## src/rtl/bk_multiword_add_seq.sv

```systemverilog
// -----------------------------------------------------------------------------
// bk_multiword_add_seq
//
// Purpose:
//   Sequences a WORDS*WIDTH-bit addition through one external WIDTH-bit
//   combinational parallel-prefix adder. Each request is processed one chunk
//   per cycle, least-significant chunk first. The adder carry-out of one chunk
//   becomes the carry-in of the next. The block sits between a valid/ready
//   producer (operands) and a valid/ready consumer (result).
//
// Optional feature (compile-time macro BK_SEQ_SUB_EN):
//   When defined, an extra 1-bit input `sub` is latched at accept. With sub=1
//   the block computes A-B as A + ~B + 1, and cin is ignored. In that mode
//   cout=1 means no borrow (A >= B unsigned). When the macro is undefined
//   there is no `sub` port and the result is always A+B+cin.
//
// Ports:
//   clk        in   1            clock, rising edge
//   rst_n      in   1            asynchronous active-low reset
//   in_valid   in   1            operand request valid
//   in_ready   out  1            high in IDLE; request accepted on valid&&ready
//   op_a       in   WORDS*WIDTH  operand A
//   op_b       in   WORDS*WIDTH  operand B
//   cin        in   1            initial carry-in
//   sub        in   1            (BK_SEQ_SUB_EN only) subtract request
//   out_valid  out  1            result valid
//   out_ready  in   1            consumer accepts result on valid&&ready
//   sum        out  WORDS*WIDTH  result (previous value held while invalid)
//   cout       out  1            final carry-out
//   add_a      out  WIDTH        chunk of A to external adder
//   add_b      out  WIDTH        chunk of B (inverted when subtracting)
//   add_cin    out  1            carry to external adder
//   add_s      in   WIDTH        adder sum, same-cycle combinational return
//   add_cout   in   1            adder carry-out
// -----------------------------------------------------------------------------
`timescale 1ns/1ps

module bk_multiword_add_seq #(
    parameter int WIDTH = 16,
    parameter int WORDS = 4
) (
    input  logic                   clk,
    input  logic                   rst_n,
    input  logic                   in_valid,
    output logic                   in_ready,
    input  logic [WORDS*WIDTH-1:0] op_a,
    input  logic [WORDS*WIDTH-1:0] op_b,
    input  logic                   cin,
`ifdef BK_SEQ_SUB_EN
    input  logic                   sub,
`endif
    output logic                   out_valid,
    input  logic                   out_ready,
    output logic [WORDS*WIDTH-1:0] sum,
    output logic                   cout,
    output logic [WIDTH-1:0]       add_a,
    output logic [WIDTH-1:0]       add_b,
    output logic                   add_cin,
    input  logic [WIDTH-1:0]       add_s,
    input  logic                   add_cout
);

    localparam int IDXW  = $clog2(WORDS);
    localparam int TOT_W = WORDS * WIDTH;

    typedef enum logic [1:0] {
        S_IDLE = 2'd0,
        S_RUN  = 2'd1,
        S_DONE = 2'd2
    } state_t;

    state_t            r_state;
    logic [IDXW-1:0]   r_idx;
    logic              r_carry;
    logic              r_sub;
    logic [TOT_W-1:0]  r_op_a;
    logic [TOT_W-1:0]  r_op_b;
    logic [TOT_W-1:0]  r_sum;
    logic              r_cout;
    logic              r_out_valid;

    logic              w_sub_in;
    logic              w_last;
    logic [WIDTH-1:0]  w_chunk_a;
    logic [WIDTH-1:0]  w_chunk_b;

    // Without the subtract feature the mode bit is tied off; the latched copy
    // then stays constant and folds away in synthesis.
`ifdef BK_SEQ_SUB_EN
    assign w_sub_in = sub;
`else
    assign w_sub_in = 1'b0;
`endif

    assign w_last    = (r_idx == IDXW'(WORDS - 1));
    assign w_chunk_a = r_op_a[int'(r_idx) * WIDTH +: WIDTH];
    assign w_chunk_b = r_op_b[int'(r_idx) * WIDTH +: WIDTH];

    assign in_ready  = (r_state == S_IDLE);
    assign out_valid = r_out_valid;
    assign sum       = r_sum;
    assign cout      = r_cout;

    // The adder is only fed while a chunk is being processed; otherwise its
    // inputs are parked at zero so it does not toggle between operations.
    always_comb begin
        add_a   = '0;
        add_b   = '0;
        add_cin = 1'b0;
        if (r_state == S_RUN) begin
            add_a   = w_chunk_a;
            add_b   = r_sub ? ~w_chunk_b : w_chunk_b;
            add_cin = r_carry;
        end
    end

    always_ff @(posedge clk or negedge rst_n) begin
        if (!rst_n) begin
            r_state     <= S_IDLE;
            r_idx       <= '0;
            r_carry     <= 1'b0;
            r_sub       <= 1'b0;
            r_op_a      <= '0;
            r_op_b      <= '0;
            r_sum       <= '0;
            r_cout      <= 1'b0;
            r_out_valid <= 1'b0;
        end else begin
            case (r_state)
                S_IDLE: begin
                    if (in_valid && in_ready) begin
                        r_op_a  <= op_a;
                        r_op_b  <= op_b;
                        r_sub   <= w_sub_in;
                        // Subtraction is A + ~B + 1, so the chain starts with
                        // a forced carry and the caller's cin is ignored.
                        r_carry <= w_sub_in ? 1'b1 : cin;
                        r_idx   <= '0;
                        r_state <= S_RUN;
                    end
                end
                S_RUN: begin
                    r_sum[int'(r_idx) * WIDTH +: WIDTH] <= add_s;
                    r_carry <= add_cout;
                    if (w_last) begin
                        r_cout      <= add_cout;
                        r_out_valid <= 1'b1;
                        r_idx       <= '0;
                        r_state     <= S_DONE;
                    end else begin
                        r_idx <= r_idx + IDXW'(1);
                    end
                end
                S_DONE: begin
                    // Result registers are untouched here, so sum/cout stay
                    // stable for as long as the consumer stalls.
                    if (out_ready) begin
                        r_out_valid <= 1'b0;
                        r_state     <= S_IDLE;
                    end
                end
                default: begin
                    r_state     <= S_IDLE;
                    r_idx       <= '0;
                    r_out_valid <= 1'b0;
                end
            endcase
        end
    end

endmodule

```

## config.mk

```make
export PLATFORM = ihp-sg13g2
export DESIGN_NAME = bk_multiword_add_seq
export DESIGN_NICKNAME = d
export VERILOG_FILES = /design/src/rtl/bk_multiword_add_seq.sv
export SDC_FILE = /design/constraint.sdc
export NUM_CORES = 1
export LEC_CHECK = 0
export ABC_AREA = 1
export BUFFER_PORTS_ARGS = -buffer_cell sg13g2_buf_2
export CORE_MARGIN = 20
export CORE_UTILIZATION = 58
export DETAILED_ROUTE_END_ITERATION = 6
export PLACE_DENSITY = 0.95
export SLEW_MARGIN = 20
export SYNTH_ARGS = -nofsm -noshare
export SYNTH_HDL_FRONTEND = slang
export SYNTH_SLANG_ARGS = --single-unit
```

## constraint.sdc

```tcl
create_clock -name clk -period 1.85 [get_ports clk]
set_input_delay 0.4625 -clock clk [delete_from_list [all_inputs] [get_ports clk]]
set_output_delay 0.4625 -clock clk [all_outputs]
set_load 0.01 [all_outputs]
```

==> out/results.ini, run 1 <==
[power]
p_int_mw = 13.4
share_seq_of_total_power_pct = 50.9
power-per-cell-area_mw_per_mm2 = 873
comb_power_share_pct = 28.3
total_power_mw = 18.5
cellLeakagePower_nw = 624
p_sw_mw = 5.06
switching_share_pct = 27.4
vdd_ir_drop_max_uv = 23300
power.clock.fraction_pct = 20.8

[sta]
max_slew.worst_pin.slew_ns = 0.241
max_slew_margin_pct = 90.4
setup_total_negative_slack_ns = 0
drv_fanout = 1
achievable-frequency_mhz = 562
setup_violation_total_in_the_final_timing_report = 0
layout_worst_path_cycle_share_pct = 96.2
finClkSkew_ns = 0.00464
fin_crit_ns = 1.78
final.hold.worst_slack_ns = 0.268
final_max_slew_viol_count = 0
report.final.hold_viol_count = 0
final_critical_path_setup_slack_ns = 0.0701
grt_setup_unrepaired = true

[logic_synthesis]
synthCells = 1092
post_synth_xor_area_fraction_pct = 0
area_contributors_post_synth = sg13g2_dfrbpq_1 58%, sg13g2_nand2_1 13%, sg13g2_o21ai_1 11%, sg13g2_nand3_1 5.3%, sg13g2_inv_1 4.9%
dominant_combinational_cell_family_by_area_after_synthesis = simple AND/OR/NAND/NOR gates
syn_nets = 1242
yosys.area_share.simple_pct = 21.8
mappedNetlistArea_mm2 = 0.0169
synth_cell_types = 17
yosys_warnings = 1
synth.yosys.seq_area_share_pct = 57.6
top_cell_type_s_share_of_synthesized_area_pct = 57.6
synth.avg_cell_area_um2 = 15.5
muxShareOfSynthArea_pct = 0
synth_compound_area_share_pct = 10.6
postSynthRegisterBits = 199
synth_top_area_cell = sg13g2_dfrbpq_1

[die]
n_tap_cell = 0
floorplan.initialDensity_pct = 59.7
placeableCoreArea_mm2 = 0.0283
boundary_pins = 250
placementRows = 44
fp.dieArea_mm2 = 0.0444
die_y_um = 211
fp.dieW_um = 211

[global_route]
grt_first_pass_wirelength_um = 58100
grt_pass1_vias = 8339
grt_use_total_pct = 11.3
grt_remaining_overflow = 0
antenna_found_initial = 0
pin_count_of_the_biggest_net_entering_global_routing = 17

[clock_network]
tritoncts.num_buffers = 49
cts_root_buf = sg13g2_buf_8
cts.reportedPaths.clkPinSlew_ns = 0.03
clock_tree.buffer_depth = 3
htree_num_levels = 5
insertion_delay_ns = 0.37
clkSinkCount = 199
tritoncts_clock_tree = built
postCtsHoldBufs = 0

[critical_path]
cp-end-kind = primary output
worst_r2r_startpoint = r_idx[1]
reg2regPathDepth = 7
timing.critical_path.max_delay_family = simple AND/OR/NAND/NOR gates
worstSetupStartpoint = r_idx[1]
timing.critical_path.buf_inv = 2
crit_slowest_cell = sg13g2_dfrbpq_2
max_stage_delay_ns = 0.22
worst_ep_required_time_ns = 1.39
worst-setup-path-type = flip-flop to primary output
cp_data_arrival_time_ns = 1.32
crit_chain = nor2_2, buf_2, nand2_1, nand2_1, nor2_1, nor2b_1, buf_2
critPathCapture = add_b[2]
critPathMaxFanout = 8
crit_cells = 7
startpoint_type = flip-flop
r2r-end = sum[41]
reg2reg_slack_ns = 0.41

[placement]
io_buffers = 249
place.detailed.hpwl_um = 30300
placed_area_mm2 = 0.0195
finalWeightedCongestion = 0.587
post_place_worst_slack_ns = 0.261
total_instance_count_after_detailed_placement = 1422

[outcome]
failed_checks = fanout limit
status = complete, but fails checks

[finish]
flow.area_growth_from_synthesis_pct = 25.2
finalInstanceArea_mm2 = 0.0212
finish.utilization_pct = 74.8
design.final.nets = 1628
final_cells = 1483
drive_above_1_share_pct = 23.6
n_antenna_cell = 0

[detailed_routing]
drt-wirelength-per-cell_um = 25.8
vias_per_cell = 5.76
finalWirelength_um = 38300
drtIter0Drc = 514
ant_nets = 0
drt_drc_violations_left = 0
drt_pass1_iterations = 4
routed-via-count = 8548

[hold_path]
timing.hold.worst.class = primary input to flip-flop

[job]
cap_violations = 0

-- power groups by stage --
stage | Clock (mW) | Combinational [mW] | Sequential (mW)
floorplan | 0 | 2.99 | 9.35
global placement | 0 | 4.72 | 9.37
detailed placement | 0 | 4.94 | 9.44
CTS | 3.87 | 5.10 | 9.41
global route | 4.06 | 5.77 | 9.56
finish | 3.84 | 5.24 | 9.41
-- cells in the mapped netlist --
master             n
sg13g2_nor2b_1    33
sg13g2_nand3_1    98
sg13g2_dfrbpq_1  199
sg13g2_nand2_2     3
sg13g2_nand3b_1    1
sg13g2_nor2_2      1
sg13g2_buf_1       7
sg13g2_a22oi_1     1
sg13g2_o21ai_1   196
sg13g2_buf_4      36
sg13g2_nand2_1   300
sg13g2_nor2_1     36
sg13g2_buf_2      26
sg13g2_inv_1     151
sg13g2_buf_8       2
sg13g2_nand2b_1    1
sg13g2_a21oi_1     1
-- cells by family (layout without fill, tap and decap cells) --
kind of cell	count (synthesis)	count (layout)
AOI/OAI and AO/OA	198	198
buffers and inverters	222	613
and+or+nand+nor	473	473
DFF	199	199
-- per-layer routing --
layer | vias up | routed length (um) | share of wire, % | GRT usage [%]
Metal3 | 299 | 15400 | 40 | 16.1
Metal5 | - | 0 | 0 | 0
Metal1 | 4372 | - | - | -
Metal4 | 0 | 2030 | 5.3 | 0.577
Metal2 | 3877 | 20900 | 55 | 30.2
-- placed cells by master, fill, tap and decap left out, types with 3 or more instances in the layout --
cell type,netlist,routed
sg13g2_nand2_1,300,300
sg13g2_buf_8,2,35
sg13g2_inv_1,151,157
sg13g2_buf_16,0,16
sg13g2_nand3_1,98,98
sg13g2_buf_1,7,115
sg13g2_o21ai_1,196,196
sg13g2_dfrbpq_1,199,196
sg13g2_nor2_1,36,35
sg13g2_nor2b_1,33,32
sg13g2_nand2_2,3,3
sg13g2_buf_2,26,277
sg13g2_buf_4,36,12
sg13g2_dfrbpq_2,0,3
-- final cells by class --
type / instances / area [um2]
clock inverter: 7 / 38.1
fill: 1163 / 7150
timing repair buffer: 406 / 3570
clock buffer: 49 / 1500
sequential: 199 / 9750
inverter: 151 / 824
multi-input combinational: 671 / 5500
-- worst reg2reg max path, stage delays in order, from the launching register on --
cell and delay (ns):
sg13g2_dfrbpq_2 0.23, sg13g2_inv_2 0.10, sg13g2_buf_1 0.17, sg13g2_nor2_1 0.13
sg13g2_nand2_2 0.17, sg13g2_buf_1 0.17, sg13g2_buf_1 0.18, sg13g2_o21ai_1 0.15
-- worst min-delay path by stage --
stage / startpoint / end / cells past startpoint
2_1_floorplan: r_op_a[16] / r_op_a[16] / 2
3_5_place_dp: sum[18] / sum[18] / 2
5_1_grt: op_b[56] / r_op_b[56] / 3
4_1_cts: op_a[0] / r_op_a[0] / 3
6_report: op_a[0] / r_op_a[0] / 3
3_3_place_gp: sum[49] / sum[49] / 2
-- state kept, by name, summed over array words and instances (netlist names) --
signal and cells:
out_valid 1, r_idx 2, cout 1, r_carry 1, r_state 2, sum 64, r_op_a 64, r_op_b 64
-- what timing repair did --
| action | CTS | global route |
|---|---|---|
| resized for setup | 25 | 24 |
| pin swaps | 0 | 2 |
| endpoints found under the setup margin | 28 | 27 |
| setup buffers | 0 | 5 |
No activity file was read; power rests on OpenSTA's default activity.
==> run 2, diff against run 1 <==
- ABC_AREA: 1 -> 0
- CORE_UTILIZATION: 58 -> 57
==> out/results.ini, run 2 <==
[critical_path]
critPathMaxFanout = 8  ; unchanged
timing.critical_path.buf_inv = 4  ; was 2
max_stage_delay_ns = 0.22  ; about the same
crit_slowest_cell = sg13g2_dfrbpq_2  ; unchanged
timing.critical_path.max_delay_family = buffers and inverters  ; was simple AND/OR/NAND/NOR gates
worst_r2r_startpoint = r_state[1]  ; was r_idx[1]
crit_cells = 6  ; was 7
reg2reg_slack_ns = 0.43  ; was 0.41 ns
worst_ep_required_time_ns = 1.39  ; about the same
worstSetupStartpoint = r_idx[1]  ; unchanged
startpoint_type = flip-flop  ; unchanged
worst-setup-path-type = flip-flop to primary output  ; unchanged
crit_chain = inv_4, buf_2, buf_2, a21oi_2, o21ai_1, buf_2  ; was nor2_2, buf_2, nand2_1, nand2_1, nor2_1, nor2b_1, buf_2
cp-end-kind = primary output  ; unchanged
cp_data_arrival_time_ns = 1.29  ; was 1.32 ns
r2r-end = r_op_a[16]  ; was sum[41]
critical-path-top-cell-by-count = sg13g2_buf_2
reg2regPathDepth = 7  ; unchanged

[sta]
fin_crit_ns = 1.76  ; was 1.78 ns
setup_total_negative_slack_ns = 0  ; unchanged
setup_violation_total_in_the_final_timing_report = 0  ; unchanged
final_max_slew_viol_count = 0  ; unchanged
drv_fanout = 1  ; unchanged
max_slew_margin_pct = 83.6  ; was 90.4%
layout_worst_path_cycle_share_pct = 95.0  ; was 96.2%
achievable-frequency_mhz = 569  ; was 562 MHz
report.final.hold_viol_count = 0  ; unchanged
final.hold.worst_slack_ns = 0.278  ; was 0.268 ns
finClkSkew_ns = 0.00802  ; was 0.00464 ns
max_slew.worst_pin.slew_ns = 0.412  ; was 0.241 ns
grt_setup_unrepaired = false  ; was true

[logic_synthesis]
post_synth_xor_area_fraction_pct = 0.0917  ; was 0%
muxShareOfSynthArea_pct = 25.9  ; was 0%
synthCells = 627  ; was 1092
syn_nets = 777  ; was 1242
area_contributors_post_synth = sg13g2_dfrbpq_1 62%, sg13g2_mux2_1 26%, sg13g2_nand2b_1 1.9%, sg13g2_a21oi_1 1.9%, sg13g2_and2_1 1.9%  ; was sg13g2_dfrbpq_1 58%, sg13g2_nand2_1 13%, sg13g2_o21ai_1 11%, sg13g2_nand3_1 5.3%, sg13g2_inv_1 4.9%
mappedNetlistArea_mm2 = 0.0158  ; was 0.0169 mm2
synthFlopType = sg13g2_dfrbpq_1  ; unchanged
synth_top_area_cell = sg13g2_dfrbpq_1  ; unchanged
dominant_combinational_cell_family_by_area_after_synthesis = multiplexers  ; was simple AND/OR/NAND/NOR gates
synth_cell_types = 26  ; was 17
yosys.area_share.simple_pct = 4.85  ; was 21.8%
yosys_warnings = 1  ; unchanged
synth.yosys.seq_area_share_pct = 61.6  ; was 57.6%
yosys.cell_count.top_type = sg13g2_mux2_1  ; was sg13g2_nand2_1
postSynthRegisterBits = 199  ; unchanged
synth_top_cells_by_count = 226 x sg13g2_mux2_1, 199 x sg13g2_dfrbpq_1, 34 x sg13g2_nand2b_1  ; was 300 x sg13g2_nand2_1, 199 x sg13g2_dfrbpq_1, 196 x sg13g2_o21ai_1
top_cell_type_s_share_of_synthesized_area_pct = 61.6  ; was 57.6%
synth.avg_cell_area_um2 = 25.2  ; was 15.5 um2
synth_compound_area_share_pct = 4.07  ; was 10.6%

[power]
switching_share_pct = 23.8  ; was 27.4%
power-per-cell-area_mw_per_mm2 = 965  ; was 873 mW/mm2
p_sw_mw = 4.61  ; was 5.06 mW
share_seq_of_total_power_pct = 49.6  ; was 50.9%
p_int_mw = 14.8  ; was 13.4 mW
power.clock.fraction_pct = 19.9  ; was 20.8%
comb_power_share_pct = 30.6  ; was 28.3%
vdd_ir_drop_max_uv = 9010  ; was 23300 uV
cellLeakagePower_nw = 623  ; was 624 nW

[outcome]
status = complete, but fails checks  ; unchanged
failed_checks = fanout limit  ; unchanged

[hold_path]
timing.hold.worst.class = primary input to flip-flop  ; unchanged
whs_endpoint = r_op_b[12]  ; was r_op_a[0]
holdPathStages = 2  ; was 3
worst_hold_startpoint = op_b[12]  ; was op_a[0]

[detailed_routing]
vias_per_cell = 6.11  ; was 5.76
routed-via-count = 6112  ; was 8548
drt_drc_violations_left = 0  ; unchanged
metal2_length_um = 17800  ; was 20900 um
finalWirelength_um = 34500  ; was 38300 um
ant_nets = 0  ; unchanged
dr_wl_metal3_um = 15900  ; was 15400 um
drtIter0Drc = 320  ; was 514
metal4_wl_post_dr_um = 745  ; was 2030 um
drt_pass1_iterations = 4  ; unchanged
drt-wirelength-per-cell_um = 34.5  ; was 25.8 um

[finish]
final_cell_mix = 269 x sg13g2_buf_2, 226 x sg13g2_mux2_1, 195 x sg13g2_dfrbpq_1  ; was 300 x sg13g2_nand2_1, 277 x sg13g2_buf_2, 196 x sg13g2_o21ai_1, 196 x sg13g2_dfrbpq_1, 157 x sg13g2_inv_1
drive_above_1_share_pct = 34.0  ; was 23.6%
fillers = 1020  ; was 1163
multi_input_comb_area_mm2 = 0.00553  ; was 0.00550 mm2
flow.area_growth_from_synthesis_pct = 27.2  ; was 25.2%
final-seq-area_mm2 = 0.00976  ; was 0.00975 mm2
n_antenna_cell = 0  ; unchanged
finish.utilization_pct = 74.6  ; was 74.8%
final_common_cell = sg13g2_buf_2  ; was sg13g2_nand2_1
design.final.nets = 1145  ; was 1628

[placement]
io_buffers = 249  ; unchanged
finalWeightedCongestion = 0.589  ; was 0.587
place.detailed.hpwl_um = 26800  ; was 30300 um

[die]
fp.dieArea_mm2 = 0.0427  ; was 0.0444 mm2
floorplan.initialDensity_pct = 58.6  ; was 59.7%
boundary_pins = 250  ; unchanged
n_tap_cell = 0  ; unchanged
die_y_um = 207  ; was 211 um
placementRows = 43  ; was 44
placeableCoreArea_mm2 = 0.0270  ; was 0.0283 mm2
fp.dieW_um = 207  ; was 211 um

[global_route]
antenna_found_initial = 0  ; unchanged
grt_pass1_vias = 6680  ; was 8339
grt_first_pass_wirelength_um = 50300  ; was 58100 um
pin_count_of_the_biggest_net_entering_global_routing = 17  ; unchanged
grt_remaining_overflow = 0  ; unchanged
grt_use_total_pct = 10.6  ; was 11.3%

[clock_network]
postCtsHoldBufs = 0  ; unchanged
clkSinkCount = 199  ; unchanged
tritoncts_clock_tree = built  ; unchanged
tritoncts.num_buffers = 49  ; unchanged
cts_root_buf = sg13g2_buf_8  ; unchanged
htree_num_levels = 5  ; unchanged
clock_tree.buffer_depth = 3  ; unchanged
insertion_delay_ns = 0.37  ; about the same
cts.reportedPaths.clkPinSlew_ns = 0.03  ; about the same

[job]
cap_violations = 0  ; unchanged

run 2: area by class of cell:
type,count,share of cell area [%]
flip-flops and latches,199,48.4
multi-input cells,380,27.5
repair buffers,361,16.3
clock inverters,7,0.189
inverters,4,0.135
clock buffers,49,7.47
run 2: timing repair:
item | 4_1_cts | 5_1_grt
setup endpoints to repair | 32 | 22
pin swaps | 1 | 5
setup buffers | 5 | 2
resized for setup | 8 | 16
endpoints found under the hold margin | 0 | 0
run 2: worst max path at each step:
stage                end  slack [ns]
6_report       add_a[11]        0.09
5_1_grt        add_a[11]       0.004
4_1_cts        add_b[13]       0.005
3_5_place_dp    add_b[1]        0.23
3_3_place_gp   add_a[11]        0.31
2_1_floorplan   add_a[0]        0.54
run 2: metal layers:
layer / up-vias / share of wire [%] / track usage [%]
Metal5: - / 0 / 0
Metal4: 0 / 2.2 / 0.168
Metal3: 138 / 46 / 17.5
Metal2: 2851 / 52 / 25.6
Metal1: 3123 / - / -
run 2: cells by family after synthesis:
| group | Yosys count |
|---|---|
| xor+xnor | 1 |
| compound gates | 70 |
| simple gates | 83 |
| mux | 226 |
| buf+inv | 48 |
| flops | 199 |
run 2: per-stage QoR:
| step | instances | setup WS [ns] | power [mW] | cell area [um2] |
|---|---|---|---|---|
| after CTS | 998 | 0.00526 | 19.4 | 20100 |
| after detailed placement | 937 | 0.231 | 15.4 | 18400 |
| after global placement | 937 | 0.314 | 15.1 | 18400 |
| after global routing | 1000 | 0.00403 | 20.2 | 20100 |
| after floorplan | 627 | 0.543 | 13.2 | 15800 |
| final | 1000 | 0.0926 | 19.4 | 20100 |
run 2: power groups by stage:
stage / Clock, mW / Combinational, mW / Sequential, mW
floorplan: 0 / 3.68 / 9.51
global placement: 0 / 5.57 / 9.58
detailed placement: 0 / 5.72 / 9.66
CTS: 3.87 / 5.87 / 9.63
global route: 4.06 / 6.40 / 9.77
finish: 3.86 / 5.94 / 9.63
==> run 3, diff against run 2 <==
- SETUP_SLACK_MARGIN: default -> 0.4
==> out/results.ini, run 3 (same netlist as run 2, synthesis figures left out) <==
[global_route]
grt_util_metal4_pct = 0.0947  ; was 0.168%
grt_use_total_pct = 10.7  ; was 10.6%
grt.metal3_usage_pct = 17.6  ; was 17.5%
grt.metal2_usage_pct = 26.2  ; was 25.6%
pin_count_of_the_biggest_net_entering_global_routing = 17  ; unchanged
antenna_found_initial = 0  ; unchanged
global_route.peak_usage_layer = Metal2  ; unchanged
grt_pass1_vias = 6748  ; was 6680
grt_first_pass_wirelength_um = 51000  ; was 50300 um
grt_remaining_overflow = 0  ; unchanged

[critical_path]
worst-setup-path-type = flip-flop to primary output  ; unchanged
r2r-end = r_op_a[58]  ; was r_op_a[16]
worst_r2r_startpoint = r_state[1]  ; unchanged
critPathMaxFanout = 8  ; unchanged
reg2regPathDepth = 8  ; was 7
worst_ep_required_time_ns = 1.39  ; about the same
startpoint_type = flip-flop  ; unchanged
cp_data_arrival_time_ns = 1.30  ; was 1.29 ns
reg2reg_slack_ns = 0.45  ; was 0.43 ns
cp-end-kind = primary output  ; unchanged

[placement]
placed_area_mm2 = 0.0184  ; unchanged
total_instance_count_after_detailed_placement = 937  ; unchanged
place.detailed.hpwl_um = 26800  ; unchanged
finalWeightedCongestion = 0.589  ; unchanged
io_buffers = 249  ; unchanged

[power]
power.clock.fraction_pct = 19.2  ; was 19.9%
comb_power_share_pct = 32.9  ; was 30.6%
power-per-cell-area_mw_per_mm2 = 966  ; was 965 mW/mm2
p_int_mw = 15.4  ; was 14.8 mW
switching_share_pct = 23.6  ; was 23.8%
vdd_ir_drop_max_uv = 7930  ; was 9010 uV
p_sw_mw = 4.75  ; was 4.61 mW
cellLeakagePower_nw = 599  ; was 623 nW
share_seq_of_total_power_pct = 47.9  ; was 49.6%
total_power_mw = 20.1  ; was 19.4 mW

[sta]
final_max_slew_viol_count = 0  ; unchanged
max_slew_margin_pct = 90.3  ; was 83.6%
finClkSkew_ns = 0.00843  ; was 0.00802 ns
max_slew.worst_pin.slew_ns = 0.242  ; was 0.412 ns
setup_violation_total_in_the_final_timing_report = 0  ; unchanged
fin_crit_ns = 1.76  ; about the same
setup_total_negative_slack_ns = 0  ; unchanged
final.hold.worst_slack_ns = 0.278  ; about the same
layout_worst_path_cycle_share_pct = 95.2  ; was 95.0%
achievable-frequency_mhz = 568  ; was 569 MHz
grt_setup_unrepaired = true  ; was false
drv_fanout = 1  ; unchanged
report.final.hold_viol_count = 0  ; unchanged

[detailed_routing]
vias_per_cell = 6.05  ; was 6.11
drt_drc_violations_left = 0  ; unchanged
finalWirelength_um = 35000  ; was 34500 um
drt-wirelength-per-cell_um = 34.3  ; was 34.5 um
drtIter0Drc = 330  ; was 320
routed-via-count = 6182  ; was 6112
drt_pass1_iterations = 4  ; unchanged
ant_nets = 0  ; unchanged

[clock_network]
cts.reportedPaths.clkPinSlew_ns = 0.03  ; about the same
clock_tree.buffer_depth = 3  ; unchanged
htree_num_levels = 5  ; unchanged
tritoncts_clock_tree = built  ; unchanged
tritoncts.num_buffers = 49  ; unchanged
cts_root_buf = sg13g2_buf_8  ; unchanged
insertion_delay_ns = 0.37  ; about the same
clkSinkCount = 199  ; unchanged

[finish]
final_cell_mix = 279 x sg13g2_buf_2, 226 x sg13g2_mux2_1, 195 x sg13g2_dfrbpq_1  ; was 269 x sg13g2_buf_2, 226 x sg13g2_mux2_1, 195 x sg13g2_dfrbpq_1
final_cells = 1021  ; was 1000
drive_above_1_share_pct = 36.3  ; was 34.0%
finalInstanceArea_mm2 = 0.0208  ; was 0.0201 mm2
n_antenna_cell = 0  ; unchanged
design.final.nets = 1166  ; was 1145
final_common_cell = sg13g2_buf_2  ; unchanged
flow.area_growth_from_synthesis_pct = 31.5  ; was 27.2%
fillers = 978  ; was 1020

[outcome]
status = complete, but fails checks  ; unchanged
failed_checks = fanout limit  ; unchanged

[hold_path]
holdPathStages = 2  ; unchanged
worst_hold_startpoint = op_b[12]  ; unchanged
whs_endpoint = r_op_b[12]  ; unchanged
timing.hold.worst.class = primary input to flip-flop  ; unchanged

[die]
placementRows = 43  ; unchanged
floorplan.initialDensity_pct = 58.6  ; unchanged
fp.dieArea_mm2 = 0.0427  ; unchanged
n_tap_cell = 0  ; unchanged
die_y_um = 207  ; unchanged
fp.dieW_um = 207  ; unchanged
placeableCoreArea_mm2 = 0.0270  ; unchanged
boundary_pins = 250  ; unchanged

[job]
cap_violations = 0  ; unchanged

run 3: cell types whose count changed in the layout (fill, tap and decap cells not counted), moves of 2 or more:
| cell | before | now |
|---|---|---|
| sg13g2_buf_8 | 41 | 51 |
| sg13g2_buf_4 | 6 | 8 |
| sg13g2_buf_1 | 78 | 69 |
| sg13g2_buf_16 | 16 | 24 |
| sg13g2_buf_2 | 269 | 279 |
run 3: layout make-up:
class | count | area (um2) | area share, %
Timing Repair Buffer | 382 | 3940 | 18.9
Inverter | 4 | 50.8 | 0.244
Sequential cell | 199 | 9760 | 46.9
Clock inverter | 7 | 38.1 | 0.183
Multi-Input combinational cell | 380 | 5540 | 26.6
Clock buffer | 49 | 1500 | 7.22
run 3: power by group through the flow:
stage	clock [mW]	sequential, mW	combinational [mW]
after detailed placement	0	9.66	5.72
after floorplan	0	9.51	3.68
after global routing	4.06	9.78	7.09
after CTS	3.87	9.63	6.44
after global placement	0	9.58	5.57
final	3.86	9.64	6.62
run 3: metal layers:
layer | wire length [um] | share of wire [%]
Metal2 | 18300 | 52
Metal3 | 16100 | 46
Metal4 | 659 | 1.9
Metal5 | 9 | 0.026
run 3: worst max-delay path: stages, from the launching register on:
cell and delay [ns]:
sg13g2_dfrbpq_2 0.19, sg13g2_nand3b_1 0.15, sg13g2_buf_1 0.10, sg13g2_buf_2 0.09
sg13g2_buf_8 0.09, sg13g2_nand2b_1 0.10, sg13g2_o21ai_1 0.07, sg13g2_buf_2 0.14
run 3: stage by stage:
| stage | worst slack [ns] | utilization, % |
|---|---|---|
| after detailed placement | 0.231 | 68.3 |
| after floorplan | 0.543 | - |
| after global routing | 0.00480 | 77.1 |
| final | 0.0886 | 77.1 |
| after CTS | 0.106 | 76.4 |
| after global placement | 0.314 | 68.3 |
run 3: worst max-delay path by stage:
stage	from	to	depth (start not counted)
after global placement	r_idx[0]	add_a[11]	6
after detailed placement	r_state[0]	add_b[1]	6
after global routing	r_state[1]	add_a[11]	7
final	r_state[1]	add_a[13]	7
after CTS	r_state[1]	add_b[3]	7
after floorplan	r_state[0]	add_a[0]	6
run 3: repair_timing:
| item | CTS | global route |
|---|---|---|
| pin swaps | 14 | 4 |
| hold buffers | 0 | 0 |
| endpoints found under the hold margin | 0 | 0 |
| setup buffers | 18 | 10 |
| resized for setup | 60 | 25 |
| endpoints found under the setup margin | 48 | 116 |
